`src/rtl/mbs_inst_fetch_pkg.sv`:
```
// Shared MBScore constants for the instruction fetch unit: data width, PC step,
// FSM state encoding and the FIFO entry layout.
package mbs_inst_fetch_pkg;

    localparam int unsigned DATA_WIDTH = 32;
    localparam logic [DATA_WIDTH-1:0] PC_INC = 32'd4;

    typedef enum logic [1:0] {
        StIdle = 2'd0,
        StWait = 2'd1,
        StDrop = 2'd2
    } fetch_state_e;

    typedef struct packed {
        logic [DATA_WIDTH-1:0] inst;
        logic [DATA_WIDTH-1:0] pc;
    } fetch_entry_t;

    function automatic logic [DATA_WIDTH-1:0] align_pc(input logic [DATA_WIDTH-1:0] pc);
        return {pc[DATA_WIDTH-1:2], 2'b00};
    endfunction

endpackage

```
`src/rtl/mbs_inst_fetch_if.sv`:
```
// Fetch-unit bus bundle: instruction-memory req/ack, decode valid/ready and redirect.
// The master modport is the fetch unit; the slave modport is memory plus core.
interface mbs_inst_fetch_if;
    import mbs_inst_fetch_pkg::*;

    logic                  imem_req;
    logic [DATA_WIDTH-1:0] imem_addr;
    logic                  imem_ack;
    logic [DATA_WIDTH-1:0] imem_rdata;
    logic                  inst_valid;
    logic [DATA_WIDTH-1:0] inst;
    logic [DATA_WIDTH-1:0] inst_pc;
    logic                  inst_ready;
    logic                  redirect_valid;
    logic [DATA_WIDTH-1:0] redirect_pc;

    modport master (
        output imem_req, imem_addr, inst_valid, inst, inst_pc,
        input  imem_ack, imem_rdata, inst_ready, redirect_valid, redirect_pc
    );

    modport slave (
        input  imem_req, imem_addr, inst_valid, inst, inst_pc,
        output imem_ack, imem_rdata, inst_ready, redirect_valid, redirect_pc
    );

endinterface

```
`src/rtl/mbs_sync_fifo.sv`:
```
// Show-ahead synchronous FIFO with a synchronous flush; the head word is read straight
// from storage so data_o/valid_o carry no combinational path from pop_i.
module mbs_sync_fifo #(
    parameter int unsigned WIDTH = 64,
    parameter int unsigned DEPTH = 2
) (
    input  logic                         clk_i,
    input  logic                         rst_i,
    input  logic                         flush_i,
    input  logic                         push_i,
    input  logic [WIDTH-1:0]             data_i,
    input  logic                         pop_i,
    output logic [WIDTH-1:0]             data_o,
    output logic                         valid_o,
    output logic [$clog2(DEPTH):0]       count_o
);

    localparam int unsigned AW = $clog2(DEPTH);
    localparam int unsigned CW = AW + 1;

    logic [WIDTH-1:0] mem_q [DEPTH];
    logic [AW-1:0]    wr_ptr_q, wr_ptr_d;
    logic [AW-1:0]    rd_ptr_q, rd_ptr_d;
    logic [CW-1:0]    count_q, count_d;
    logic             full, empty, do_push, do_pop;

    assign full    = (count_q == CW'(DEPTH));
    assign empty   = (count_q == '0);
    assign do_push = push_i && !full;
    assign do_pop  = pop_i && !empty;

    // Flush wins over any same-cycle push or pop.
    always_comb begin
        wr_ptr_d = wr_ptr_q;
        rd_ptr_d = rd_ptr_q;
        count_d  = count_q;
        if (flush_i) begin
            wr_ptr_d = '0;
            rd_ptr_d = '0;
            count_d  = '0;
        end else begin
            if (do_push) begin
                wr_ptr_d = wr_ptr_q + 1'b1;
            end
            if (do_pop) begin
                rd_ptr_d = rd_ptr_q + 1'b1;
            end
            case ({do_push, do_pop})
                2'b10:   count_d = count_q + 1'b1;
                2'b01:   count_d = count_q - 1'b1;
                default: count_d = count_q;
            endcase
        end
    end

    always_ff @(posedge clk_i or posedge rst_i) begin
        if (rst_i) begin
            wr_ptr_q <= '0;
            rd_ptr_q <= '0;
            count_q  <= '0;
        end else begin
            wr_ptr_q <= wr_ptr_d;
            rd_ptr_q <= rd_ptr_d;
            count_q  <= count_d;
        end
    end

    always_ff @(posedge clk_i or posedge rst_i) begin
        if (rst_i) begin
            mem_q <= '{default: '0};
        end else if (do_push && !flush_i) begin
            mem_q[wr_ptr_q] <= data_i;
        end
    end

    assign data_o  = mem_q[rd_ptr_q];
    assign valid_o = !empty;
    assign count_o = count_q;

endmodule

```
`src/rtl/mbs_inst_fetch.sv`:
```
// MBScore instruction fetch: single-outstanding sequential reads into a prefetch FIFO,
// with redirect flushing the FIFO and discarding any read still in flight.
module mbs_inst_fetch
    import mbs_inst_fetch_pkg::*;
#(
    parameter int unsigned           DEPTH    = 2,
    parameter logic [DATA_WIDTH-1:0] RESET_PC = 32'h0000_0000
) (
    input  logic             clk_i,
    input  logic             rst_i,
    mbs_inst_fetch_if.master bus_io
);

    localparam int unsigned CW = $clog2(DEPTH) + 1;

    fetch_state_e          state_q, state_d;
    logic [DATA_WIDTH-1:0] fetch_pc_q, fetch_pc_d;
    logic [DATA_WIDTH-1:0] req_addr_q, req_addr_d;

    logic                  fifo_push, fifo_pop, fifo_flush;
    logic                  head_valid;
    logic [CW-1:0]         fifo_count;
    fetch_entry_t          push_entry, head_entry;
    logic                  can_issue;

    // Count cannot grow while a read is outstanding, so this check alone prevents overflow.
    assign can_issue = (fifo_count < CW'(DEPTH));

    always_comb begin
        state_d    = state_q;
        fetch_pc_d = fetch_pc_q;
        req_addr_d = req_addr_q;
        fifo_push  = 1'b0;

        unique case (state_q)
            StIdle: begin
                if (!bus_io.redirect_valid && can_issue) begin
                    state_d    = StWait;
                    req_addr_d = fetch_pc_q;
                end
            end
            StWait: begin
                if (bus_io.redirect_valid) begin
                    state_d = bus_io.imem_ack ? StIdle : StDrop;
                end else if (bus_io.imem_ack) begin
                    fifo_push  = 1'b1;
                    fetch_pc_d = fetch_pc_q + PC_INC;
                    state_d    = StIdle;
                end
            end
            StDrop: begin
                if (bus_io.imem_ack) begin
                    state_d = StIdle;
                end
            end
            default: state_d = StIdle;
        endcase

        if (bus_io.redirect_valid) begin
            fetch_pc_d = align_pc(bus_io.redirect_pc);
        end
    end

    always_ff @(posedge clk_i or posedge rst_i) begin
        if (rst_i) begin
            state_q    <= StIdle;
            fetch_pc_q <= RESET_PC;
            req_addr_q <= RESET_PC;
        end else begin
            state_q    <= state_d;
            fetch_pc_q <= fetch_pc_d;
            req_addr_q <= req_addr_d;
        end
    end

    assign fifo_flush = bus_io.redirect_valid;
    assign fifo_pop   = bus_io.inst_ready && !bus_io.redirect_valid;
    assign push_entry = '{inst: bus_io.imem_rdata, pc: req_addr_q};

    mbs_sync_fifo #(
        .WIDTH ($bits(fetch_entry_t)),
        .DEPTH (DEPTH)
    ) u_prefetch_fifo (
        .clk_i   (clk_i),
        .rst_i   (rst_i),
        .flush_i (fifo_flush),
        .push_i  (fifo_push),
        .data_i  (push_entry),
        .pop_i   (fifo_pop),
        .data_o  (head_entry),
        .valid_o (head_valid),
        .count_o (fifo_count)
    );

    assign bus_io.imem_req   = (state_q != StIdle);
    assign bus_io.imem_addr  = req_addr_q;
    assign bus_io.inst_valid = head_valid;
    assign bus_io.inst       = head_entry.inst;
    assign bus_io.inst_pc    = head_entry.pc;

endmodule

```
`src/flat_wrapper.sv`:
```
// flat-port wrapper written by rule: the top's interface ports become plain ports
module mbs_inst_fetch_flat import mbs_inst_fetch_pkg::*;
#(
    parameter int unsigned           DEPTH    = 2,
    parameter logic [DATA_WIDTH-1:0] RESET_PC = 32'h0000_0000
)
  (clk_i, rst_i, bus_io_imem_req, bus_io_imem_addr, bus_io_inst_valid, bus_io_inst, bus_io_inst_pc, bus_io_imem_ack, bus_io_imem_rdata, bus_io_inst_ready, bus_io_redirect_valid, bus_io_redirect_pc);
  mbs_inst_fetch_if bus_io_i ();
  input  logic clk_i;
  input  logic rst_i;
  output wire logic [$bits(bus_io_i.imem_req)-1:0] bus_io_imem_req;
  output wire logic [$bits(bus_io_i.imem_addr)-1:0] bus_io_imem_addr;
  output wire logic [$bits(bus_io_i.inst_valid)-1:0] bus_io_inst_valid;
  output wire logic [$bits(bus_io_i.inst)-1:0] bus_io_inst;
  output wire logic [$bits(bus_io_i.inst_pc)-1:0] bus_io_inst_pc;
  input wire logic [$bits(bus_io_i.imem_ack)-1:0] bus_io_imem_ack;
  input wire logic [$bits(bus_io_i.imem_rdata)-1:0] bus_io_imem_rdata;
  input wire logic [$bits(bus_io_i.inst_ready)-1:0] bus_io_inst_ready;
  input wire logic [$bits(bus_io_i.redirect_valid)-1:0] bus_io_redirect_valid;
  input wire logic [$bits(bus_io_i.redirect_pc)-1:0] bus_io_redirect_pc;
  assign bus_io_imem_req = bus_io_i.imem_req;
  assign bus_io_imem_addr = bus_io_i.imem_addr;
  assign bus_io_inst_valid = bus_io_i.inst_valid;
  assign bus_io_inst = bus_io_i.inst;
  assign bus_io_inst_pc = bus_io_i.inst_pc;
  assign bus_io_i.imem_ack = bus_io_imem_ack;
  assign bus_io_i.imem_rdata = bus_io_imem_rdata;
  assign bus_io_i.inst_ready = bus_io_inst_ready;
  assign bus_io_i.redirect_valid = bus_io_redirect_valid;
  assign bus_io_i.redirect_pc = bus_io_redirect_pc;
  mbs_inst_fetch #(.DEPTH(DEPTH), .RESET_PC(RESET_PC)) u_core (.clk_i(clk_i), .rst_i(rst_i), .bus_io(bus_io_i));
endmodule
```
`config.mk`:
```
export PLATFORM = ihp-sg13g2
export DESIGN_NAME = mbs_inst_fetch_flat
export DESIGN_NICKNAME = d
export VERILOG_FILES = /design/src/rtl/mbs_inst_fetch_pkg.sv /design/src/rtl/mbs_inst_fetch_if.sv /design/src/rtl/mbs_sync_fifo.sv /design/src/rtl/mbs_inst_fetch.sv /design/src/flat_wrapper.sv
export SDC_FILE = /design/constraint.sdc
export NUM_CORES = 1
export LEC_CHECK = 0
export BUFFER_PORTS_ARGS = -buffer_cell sg13g2_buf_2
export CAP_MARGIN = 20
export CORE_UTILIZATION = 45
export CTS_CLUSTER_DIAMETER = 80
export DETAILED_ROUTE_END_ITERATION = 8
export PLACE_DENSITY = 0.66
export SLEW_MARGIN = 5
export SYNTH_ARGS = -nofsm -noshare
export SYNTH_HDL_FRONTEND = slang
export SYNTH_HIERARCHICAL = 1
export SYNTH_SLANG_ARGS = --single-unit
```
`constraint.sdc`:
```
create_clock -name clk_i -period 10.1 [get_ports clk_i]
set_input_delay 3.03 -clock clk_i [delete_from_list [all_inputs] [get_ports clk_i]]
set_output_delay 3.03 -clock clk_i [all_outputs]
set_load 0.01 [all_outputs]
```
==> flow_metrics.env, run 1 <==
export IMPL_p_seq_share_pct=56.2
export IMPL_postPlaceCellArea_mm2=0.0175
export IMPL_tightest_slew_ns=0.882
export IMPL_cp_required_ns=10.35
export IMPL_dpl_hpwl_um=21700
export IMPL_routedWlPerCell_um=31.6
export IMPL_cts_resized=0
export IMPL_drc=0
export IMPL_synthToLayoutAreaGrowth_pct=17.7
export IMPL_postSynthCellCount=639
export IMPL_start_kind="input port"
export IMPL_utilization_pct=54.4
export IMPL_totalWireLength_um=28300
export IMPL_synth_seq_cells=194
export IMPL_cap_violations=0
export IMPL_yosysWarnings=5
export IMPL_synth_cell_types=33
export IMPL_grt_pass1_wl_um=44400
export IMPL_fin_ws_ns=4.96
export IMPL_final_common_cell="mux2_1"
export IMPL_drive_gt1_share_pct=24.6
export IMPL_ctsHtreeMaxLevel=5
export IMPL_final_cell_mix="mux2_1 (226), dfrbpq_1 (194), buf_2 (162)"
export IMPL_fp_row_count=49
export IMPL_hp_start="u_core/u_prefetch_fifo/mem_q[34]"
export IMPL_io_pins=167
export IMPL_cts_buffers=49
export IMPL_fmax_mhz=194
export IMPL_drv_fanout=1
export IMPL_dp_cells=845
export IMPL_period_share_pct=50.9
export IMPL_antenna_found_initial=0
export IMPL_ff2ff_path_depth=9
export IMPL_swShare_pct=18.2
export IMPL_first_pass_iters=4
export IMPL_setup_viol=0
export IMPL_p_leak_nw=1150
export IMPL_gp_congestion=0.555
export IMPL_avgSynthCellArea_um2=25.3
export IMPL_hold_path_class="flop to flop"
export IMPL_num_vias=5609
export IMPL_fin_cells=896
export IMPL_die_x_um=225
export IMPL_netSwitchingPower_w=0.000428
export IMPL_diodes=0
export IMPL_p_int_w=0.00192
export IMPL_grt_total_usage_pct=7.49
export IMPL_coreArea_mm2=0.0350
export IMPL_netlist_area_mm2=0.0162
export IMPL_clkPwrFrac_pct=29.8
export IMPL_ys_seq_area_share_pct=58.7
export IMPL_grt_overflow=0
export IMPL_violations="max-fanout violations"
export IMPL_grt_pass1_vias=6298
export IMPL_nets=965
export IMPL_setup_worst_path_end_class="flop"
export IMPL_tap_cells=0
export IMPL_dp_slack_ns=4.55
export IMPL_power_frac_comb_pct=14.0
export IMPL_clk_pin_slew_ns=0.03
export IMPL_setup_tns_ns=0
export IMPL_rr_startpoint="u_core/state_q[0]"
export IMPL_outcome="finished with violations"
export IMPL_port_buffers=162
export IMPL_fill_cells=1790
export IMPL_worstSetupPathType="input port to flop"
export IMPL_die_y_um=225
export IMPL_min_delay_path_depth=1
export IMPL_drtIter0Drc=216
export IMPL_slew_violations=0
export IMPL_dieArea_mm2=0.0505
export IMPL_cts_setup_buffers=0
export IMPL_final_setup_skew_ns=0.00530
export IMPL_insertion_delay_ns=0.37
export IMPL_irDropWorstVdd_mv=1.31
export IMPL_r2r_slack_ns=7.42
export IMPL_hold_viol=0
export IMPL_path_max_fanout=8
export IMPL_clkSinkCount=194
export IMPL_power_density_mw_per_mm2=123
export IMPL_whs_endpoint="u_core/u_prefetch_fifo/mem_q[34]"
export IMPL_clk_path_buf_depth=3
export IMPL_cts_root_buf="buf_8"
export IMPL_start_util_pct=46.2
export IMPL_regToRegEndpoint="u_core/u_prefetch_fifo/mem_q[113]"
export IMPL_cts_hold_buf=0
export IMPL_cts_tree="built"
export IMPL_relSlewSlack_pct=64.8
export IMPL_ant_nets=0
export IMPL_arrival_ns=5.39
export IMPL_grt_max_degree=17
export IMPL_min_period_ns=5.14
export IMPL_vias_per_cell=6.26
export IMPL_postLayoutCellArea_mm2=0.0190
export IMPL_rsz0062_at_grt="false"
==> flip-flops by register name, summed over array words and instances (netlist names) <==
signal	cells
u_core/fetch_pc_q	30
u_core/bus_io.imem_addr	30
u_core/u_prefetch_fifo/rd_ptr_q	1
u_core/state_q	2
u_core/u_prefetch_fifo/count_o	2
u_core/u_prefetch_fifo/mem_q	128
u_core/u_prefetch_fifo/wr_ptr_q	1
==> metal layers <==
layer	up-vias	track usage [%]	wire, µm
Metal4	0	0.0781	349
Metal3	60	12.7	13300
Metal1	2936	-	-
Metal2	2613	17.7	14600
Metal5	-	0	0
==> how the worst max path moves through the flow <==
stage	end	cells after the start	from	slack, ns
final	u_core/u_prefetch_fifo/mem_q[113]	10	bus_io_imem_ack	4.96
after global routing	u_core/u_prefetch_fifo/mem_q[113]	10	bus_io_imem_ack	4.68
after CTS	u_core/u_prefetch_fifo/mem_q[113]	10	bus_io_imem_ack	4.93
after detailed placement	u_core/u_prefetch_fifo/mem_q[124]	10	bus_io_imem_ack	4.55
after global placement	u_core/u_prefetch_fifo/mem_q[125]	10	bus_io_imem_ack	4.62
after floorplan	u_core/u_prefetch_fifo/count_o[0]	1	rst_i	4.61
==> cells by family (layout without fill, tap and decap cells) <==
kind of cell	Yosys count	after routing	share of synthesized area (%)
mux	230	230	25.8
other cells	1	6	0.0449
flops	194	194	58.7
simple gates	107	107	6.40
buf+inv	47	299	4.72
compound gates	35	35	2.02
xor+xnor	25	25	2.24
==> stage by stage <==
stage / hold WS, ns / total power, W
floorplan: 0.290 / 0.00151
global placement: 0.308 / 0.00165
detailed placement: 0.310 / 0.00166
CTS: 0.319 / 0.00237
global route: 0.326 / 0.00244
finish: 0.314 / 0.00235
==> cell type report <==
cell class | instances | area, µm² | area share, %
clock buffers | 49 | 1500 | 7.90
tie cells | 6 | 43.5 | 0.229
inverters | 8 | 43.5 | 0.229
clock inverters | 2 | 10.9 | 0.0572
flip-flops and latches | 194 | 9500 | 49.9
repair buffers | 240 | 2040 | 10.7
multi-input cells | 397 | 5910 | 31.0
==> synthesized netlist by cell type, drive strengths merged <==
| cell type | instances | area (µm²) |
|---|---|---|
| nand3b | 6 | 76.2 |
| mux2 | 230 | 4180 |
| nand2 | 34 | 247 |
| or2 | 2 | 20.0 |
| nor2 | 7 | 50.8 |
| nor3 | 4 | 36.3 |
| nand2b | 8 | 78.0 |
| a22oi | 3 | 32.5 |
| nand3 | 12 | 109 |
| buf | 39 | 720 |
| dfrbpq | 194 | 9500 |
| nand4 | 11 | 120 |
| and2 | 3 | 27.2 |
| xor2 | 17 | 247 |
| o21ai | 25 | 227 |
| nor2b | 5 | 45.4 |
| or4 | 4 | 58.1 |
| and3 | 5 | 63.5 |
| a21oi | 6 | 54.4 |
| a21o | 1 | 12.7 |
| nor4 | 4 | 76.2 |
| tielo | 1 | 7.26 |
| and4 | 2 | 29.0 |
| xnor2 | 8 | 116 |
| inv | 8 | 43.5 |
==> power groups by stage <==
stage          logic [W]  registers (W)  clock network [W]
2_1_floorplan   0.000193        0.00131                  0
3_3_place_gp    0.000332        0.00132                  0
3_5_place_dp    0.000336        0.00133                  0
4_1_cts         0.000338        0.00132           0.000711
5_1_grt         0.000360        0.00134           0.000741
6_report        0.000329        0.00132           0.000699
==> worst max-delay path, stage by stage <==
cell      delay (ns)
buf_2           0.07
nand3b_1        0.21
nor2_1          0.31
inv_1           0.12
nor4_2          0.48
buf_1           0.27
buf_1           0.21
buf_1           0.24
buf_1           0.23
mux2_1          0.21
Note: power is estimated with default switching activity, not from simulation.
==> inputs of run 2 (changes only) <==
--- a/config.mk
+++ b/config.mk
@@ -10,7 +10,7 @@
 export CORE_UTILIZATION = 45
 export CTS_CLUSTER_DIAMETER = 80
 export DETAILED_ROUTE_END_ITERATION = 8
-export PLACE_DENSITY = 0.66
+export PLACE_DENSITY = 0.68
 export SLEW_MARGIN = 5
 export SYNTH_ARGS = -nofsm -noshare
 export SYNTH_HDL_FRONTEND = slang
==> constraint.sdc (replaced) <==
create_clock -name clk_i -period 4.7 [get_ports clk_i]
set_input_delay 1.41 -clock clk_i [delete_from_list [all_inputs] [get_ports clk_i]]
set_output_delay 1.41 -clock clk_i [all_outputs]
set_load 0.01 [all_outputs]
==> run 2 against run 1 <==
The run still ends with max-fanout violations unresolved. Non-clock buffer count is 2 higher. Wire length is 4.1% higher. Die area unchanged. Sequential share of layout area down 0.057 points. Sequential cell count stayed put. Combinational power rose by 120%. Critical path depth is 2 lower. Via count is 0.98% higher. Final cell count is 0.22% higher. Count of clock-buffer cells in the layout is the same. Power grew 120%. Register-to-register slack worse by 5.0 ns.
==> flow_metrics.env, run 2 (synthesized netlist as in run 1, its figures left out) <==
export IMPL_outcome="finished with violations"
export IMPL_hp_start="u_core/u_prefetch_fifo/mem_q[43]"
export IMPL_p_leak_nw=1140
export IMPL_clkSinkCount=194
export IMPL_regMostFlops="u_core/u_prefetch_fifo/mem_q"
export IMPL_first_pass_iters=4
export IMPL_final_setup_skew_ns=0.00408
export IMPL_grt_overflow=0
export IMPL_vias_per_cell=6.31
export IMPL_synthToLayoutAreaGrowth_pct=17.9
export IMPL_worstSetupPathType="input port to flop"
export IMPL_hold_path_class="flop to flop"
export IMPL_clk_path_buf_depth=3
export IMPL_slew_violations=0
export IMPL_antenna_found_initial=0
export IMPL_die_y_um=225
export IMPL_insertion_delay_ns=0.37
export IMPL_fill_cells=1805
export IMPL_grt_pass1_vias=6246
export IMPL_tap_cells=0
export IMPL_largest_reg_flops=128
export IMPL_multiInputGateArea_mm2=0.00591
export IMPL_ctsHtreeMaxLevel=5
export IMPL_drive_gt1_share_pct=24.9
export IMPL_gp_congestion=0.543
export IMPL_drc=0
export IMPL_setup_tns_ns=0
export IMPL_final_cell_mix="mux2_1 (226), dfrbpq_1 (194), buf_2 (166)"
export IMPL_cp_required_ns=4.95
export IMPL_postLayoutCellArea_mm2=0.0191
export IMPL_fp_row_count=49
export IMPL_coreArea_mm2=0.0350
export IMPL_cap_violations=0
export IMPL_tightest_slew_ns=0.843
export IMPL_cts_root_buf="buf_8"
export IMPL_relSlewSlack_pct=66.4
export IMPL_seq_area_mm2=0.00950
export IMPL_rr_startpoint="u_core/state_q[0]"
export IMPL_rsz0062_at_grt="false"
export IMPL_final_common_cell="mux2_1"
export IMPL_cts_buffers=49
export IMPL_setup_viol=0
export IMPL_cts_tree="built"
export IMPL_dieArea_mm2=0.0505
export IMPL_postPlaceCellArea_mm2=0.0176
export IMPL_power_density_mw_per_mm2=265
export IMPL_grt_max_degree=17
export IMPL_port_buffers=162
export IMPL_setup_worst_path_end_class="flop"
export IMPL_num_vias=5664
export IMPL_drtIter0Drc=243
export IMPL_startpoint="bus_io_imem_ack"
export IMPL_violations="max-fanout violations"
export IMPL_ant_nets=0
export IMPL_hold_viol=0
export IMPL_cts_hold_buf=0
export IMPL_start_util_pct=46.2
export IMPL_irDropWorstVdd_mv=2.88
export IMPL_die_x_um=225
export IMPL_fmax_mhz=316
export IMPL_dpl_hpwl_um=22700
export IMPL_start_kind="input port"
export IMPL_grt_total_usage_pct=7.75
export IMPL_arrival_ns=3.42
export IMPL_routedWlPerCell_um=32.8
export IMPL_nets=967
export IMPL_io_pins=167
export IMPL_period_share_pct=67.4
export IMPL_totalWireLength_um=29400
export IMPL_path_max_fanout=8
export IMPL_grt_pass1_wl_um=45500
export IMPL_diodes=0
export IMPL_cts_resized=0
export IMPL_clk_pin_slew_ns=0.03
export IMPL_drv_fanout=1
export IMPL_cts_setup_buffers=0
export IMPL_min_period_ns=3.17
-- run 2: final timing paths --
kind / end / slack (ns) / cells past startpoint
min in group asynchronous: u_core/fetch_pc_q[31] / 1.39 / 2
max: u_core/u_prefetch_fifo/mem_q[119] / 1.53 / 8
min: u_core/u_prefetch_fifo/mem_q[43] / 0.31 / 1
max in group asynchronous: u_core/u_prefetch_fifo/mem_q[15] / 2.50 / 5
max reg2reg: u_core/u_prefetch_fifo/mem_q[119] / 2.38 / 7
min reg2reg: u_core/u_prefetch_fifo/mem_q[43] / 0.31 / 1
-- run 2: through the flow --
step	instances	hold WS (ns)	power [W]	utilization, %	worst slack, ns
4_1_cts	898	0.317	0.00509	54.4	1.48
6_report	898	0.315	0.00506	54.4	1.53
2_1_floorplan	644	0.290	0.00324	-	0.826
3_5_place_dp	847	0.309	0.00358	50.1	1.13
3_3_place_gp	847	0.308	0.00356	50.1	1.18
5_1_grt	898	0.324	0.00524	54.4	1.35
-- run 2: area by class of cell --
class / count / share of cell area [%]
Inverter: 8 / 0.228
Multi-Input combinational cell: 397 / 31.0
Clock inverter: 2 / 0.0571
Sequential cell: 194 / 49.8
Clock buffer: 49 / 7.89
Timing Repair Buffer: 242 / 10.8
Tie cell: 6 / 0.228
-- run 2: report_power, final --
group | total, W | switching [W] | internal (W)
Combinational | 0.000710 | 0.000287 | 0.000423
Sequential | 0.00284 | 0.000151 | 0.00269
Clock | 0.00151 | 0.000495 | 0.00101
-- run 2: critical path: stages --
cell and delay [ns]:
buf_2 0.08, nand3b_1 0.24, nor2_1 0.33, inv_1 0.12
nor4_2 0.44, buf_1 0.33, buf_1 0.26, mux2_1 0.21
-- run 2: metal layers --
| metal | vias to the layer above | GRT usage, % | wire (µm) | share of wire (%) |
|---|---|---|---|---|
| Metal3 | 56 | 12.8 | 13700 | 46 |
| Metal5 | - | 0 | 0 | 0 |
| Metal1 | 2951 | - | - | - |
| Metal2 | 2657 | 18.8 | 15400 | 52 |
| Metal4 | 0 | 0.0520 | 321 | 1.1 |
==> inputs of run 3 (changes only) <==
--- a/config.mk
+++ b/config.mk
@@ -5,12 +5,13 @@
 export SDC_FILE = /design/constraint.sdc
 export NUM_CORES = 1
 export LEC_CHECK = 0
+export ABC_AREA = 1
 export BUFFER_PORTS_ARGS = -buffer_cell sg13g2_buf_2
 export CAP_MARGIN = 20
 export CORE_UTILIZATION = 45
 export CTS_CLUSTER_DIAMETER = 80
 export DETAILED_ROUTE_END_ITERATION = 8
-export PLACE_DENSITY = 0.68
+export PLACE_DENSITY = 0.66
 export SLEW_MARGIN = 5
 export SYNTH_ARGS = -nofsm -noshare
 export SYNTH_HDL_FRONTEND = slang
==> constraint.sdc (replaced) <==
create_clock -name clk_i -period 3 [get_ports clk_i]
set_input_delay 0.9 -clock clk_i [delete_from_list [all_inputs] [get_ports clk_i]]
set_output_delay 0.9 -clock clk_i [all_outputs]
set_load 0.01 [all_outputs]
==> run 3 against run 2 <==
The run still ends with max-fanout violations unresolved. Die area increased by 1.3%. Via count increased by 22%. Sequential power increased by 77%.
==> flow_metrics.env, run 3 <==
export IMPL_violations="max-fanout violations"
export IMPL_postSynthCellCount=952
export IMPL_synthTopCellsByArea="dfrbpq_1 (58%), nand2_1 (11%), o21ai_1 (8.8%)"
export IMPL_routedWlPerCell_um=24.2
export IMPL_period_share_pct=80.2
export IMPL_num_vias=6903
export IMPL_synth_comb_area_leader="simple AND/OR/NAND/NOR gates"
export IMPL_diodes=0
export IMPL_io_pins=167
export IMPL_totalWireLength_um=29900
export IMPL_fin_cells=1234
export IMPL_ant_nets=0
export IMPL_grt_overflow=0
export IMPL_setup_worst_path_end_class="primary output"
export IMPL_worstSetupPathType="flop to primary output"
export IMPL_tap_cells=0
export IMPL_nets=1303
export IMPL_dp_cells=1183
export IMPL_yosys_area_top_type="dfrbpq_1"
export IMPL_hp_start="u_core/u_prefetch_fifo/mem_q[100]"
export IMPL_ys_flop_type="dfrbpq_1"
export IMPL_final_setup_skew_ns=0.00567
export IMPL_dpl_hpwl_um=23500
export IMPL_netlist_area_mm2=0.0164
export IMPL_clk_pin_slew_ns=0.03
export IMPL_synth_cell_types=28
export IMPL_largest_reg_flops=128
export IMPL_synth_top_area_share_pct=57.9
export IMPL_start_kind="flop"
export IMPL_r2r_slack_ns=0.68
export IMPL_regMostFlops="u_core/u_prefetch_fifo/mem_q"
export IMPL_ctsHtreeMaxLevel=5
export IMPL_dieArea_mm2=0.0511
export IMPL_p_leak_nw=1140
export IMPL_start_util_pct=45.6
export IMPL_yosys_area_share_simple_pct=16.3
export IMPL_rsz0062_at_grt="false"
export IMPL_first_pass_iters=4
export IMPL_ys_top_cells_by_count="nand2_1 (247), dfrbpq_1 (194), o21ai_1 (160)"
export IMPL_startpoint="u_core/u_prefetch_fifo/rd_ptr_q"
export IMPL_outcome="finished with violations"
export IMPL_hold_viol=0
export IMPL_final_cell_mix="nand2_1 (247), dfrbpq_1 (194), buf_2 (165)"
export IMPL_drc=0
export IMPL_hold_path_class="flop to flop"
export IMPL_synth_seq_cells=194
export IMPL_gp_congestion=0.546
export IMPL_synth_xor_area_share_pct=0.0884
export IMPL_antenna_found_initial=0
export IMPL_clkSinkCount=194
export IMPL_fill_cells=2030
export IMPL_irDropWorstVdd_mv=6.41
export IMPL_cts_setup_buffers=0
export IMPL_insertion_delay_ns=0.37
export IMPL_tightest_slew_ns=0.350
export IMPL_port_buffers=162
export IMPL_grt_pass1_wl_um=47400
export IMPL_avgSynthCellArea_um2=17.3
export IMPL_yosysMostFrequentCell="nand2_1"
export IMPL_seq_area_mm2=0.00950
export IMPL_fp_row_count=50
export IMPL_coreArea_mm2=0.0360
export IMPL_yosysWarnings=5
export IMPL_cts_root_buf="buf_8"
export IMPL_grt_pass1_vias=7413
export IMPL_min_period_ns=2.41
export IMPL_die_y_um=226
export IMPL_multiInputGateArea_mm2=0.00553
export IMPL_synth_compound_area_share_pct=9.85
export IMPL_die_x_um=226
export IMPL_arrival_ns=1.51
export IMPL_drive_gt1_share_pct=18.2
export IMPL_cts_resized=0
export IMPL_synth_mux_area_share_pct=7.41
export IMPL_power_density_mw_per_mm2=464
export IMPL_relSlewSlack_pct=86.1
export IMPL_ys_seq_area_share_pct=57.9
export IMPL_cts_hold_buf=0
export IMPL_path_max_fanout=8
export IMPL_fmax_mhz=416
export IMPL_synthToLayoutAreaGrowth_pct=19.1
export IMPL_drv_fanout=1
export IMPL_cp_required_ns=2.10
export IMPL_grt_total_usage_pct=7.86
export IMPL_cap_violations=0
export IMPL_setup_tns_ns=0
export IMPL_vias_per_cell=5.59
export IMPL_slew_violations=0
export IMPL_final_common_cell="nand2_1"
export IMPL_clk_path_buf_depth=3
export IMPL_grt_max_degree=17
export IMPL_cts_buffers=49
export IMPL_drtIter0Drc=257
export IMPL_cts_tree="built"
export IMPL_setup_viol=0
export IMPL_rr_startpoint="u_core/fetch_pc_q[3]"
[run 3: changes by cell type after synthesis, moves of 7 or more]
cell and change:
nand2_1 +213, mux2_1 -160, inv_1 +107, o21ai_1 +135, nand3_1 +41, xnor2_1 -7, xor2_1 -17, nor2_1 +11
buf_4 +13
[run 3: metrics by stage]
| stage | power [W] | utilization, % | setup WS (ns) | cell area [µm²] | hold WS, ns |
|---|---|---|---|---|---|
| floorplan | 0.00598 | - | 0.738 | 16400 | 0.266 |
| global placement | 0.00674 | 50.1 | 0.486 | 18000 | 0.277 |
| detailed placement | 0.00678 | 50.1 | 0.427 | 18000 | 0.280 |
| CTS | 0.00916 | 54.3 | 0.555 | 19600 | 0.290 |
| global route | 0.00951 | 54.3 | 0.399 | 19600 | 0.301 |
| finish | 0.00907 | 54.3 | 0.594 | 19600 | 0.286 |
[run 3: cells by family after synthesis]
family / Yosys count
DFF: 194
and+or+nand+nor: 342
xor gates and xnor gates: 1
muxes: 67
buffers and inverters: 171
AOI/OAI and AO/OA: 176
other: 1
[run 3: final timing paths]
| path | to | cells past startpoint |
|---|---|---|
| worst max-delay path | bus_io_inst_pc[16] | 4 |
| worst min-delay path | u_core/u_prefetch_fifo/mem_q[100] | 2 |
| worst max register to register | u_core/fetch_pc_q[31] | 14 |
| worst min register to register | u_core/u_prefetch_fifo/mem_q[100] | 2 |
| max in group asynchronous | u_core/u_prefetch_fifo/mem_q[109] | 5 |
| min in group asynchronous | u_core/u_prefetch_fifo/rd_ptr_q | 2 |
[run 3: worst max-delay path, stage by stage (launching register included)]
cell,delay [ns]
dfrbpq_1,0.27
buf_1,0.22
buf_1,0.29
mux2_1,0.26
buf_2,0.10
[run 3: cell type report]
cell class,count,share of cell area (%)
clock buffer,49,7.69
sequential,194,48.6
tie,4,0.148
timing repair buffer,282,12.0
inverter,117,3.28
multi-input combinational,586,28.3
clock inverter,2,0.0556
[run 3: where the power goes]
part           internal, W  total (W)  switching [W]
Sequential         0.00468    0.00503       0.000344
Combinational     0.000799    0.00169       0.000892
Clock              0.00158    0.00235       0.000769
[run 3: layer usage]
metal | vias to the layer above | wire length [µm] | track usage [%]
Metal2 | 3067 | 15300 | 18.0
Metal4 | 0 | 92 | 0
Metal3 | 23 | 14500 | 13.8
Metal5 | - | 0 | 0
Metal1 | 3813 | - | -
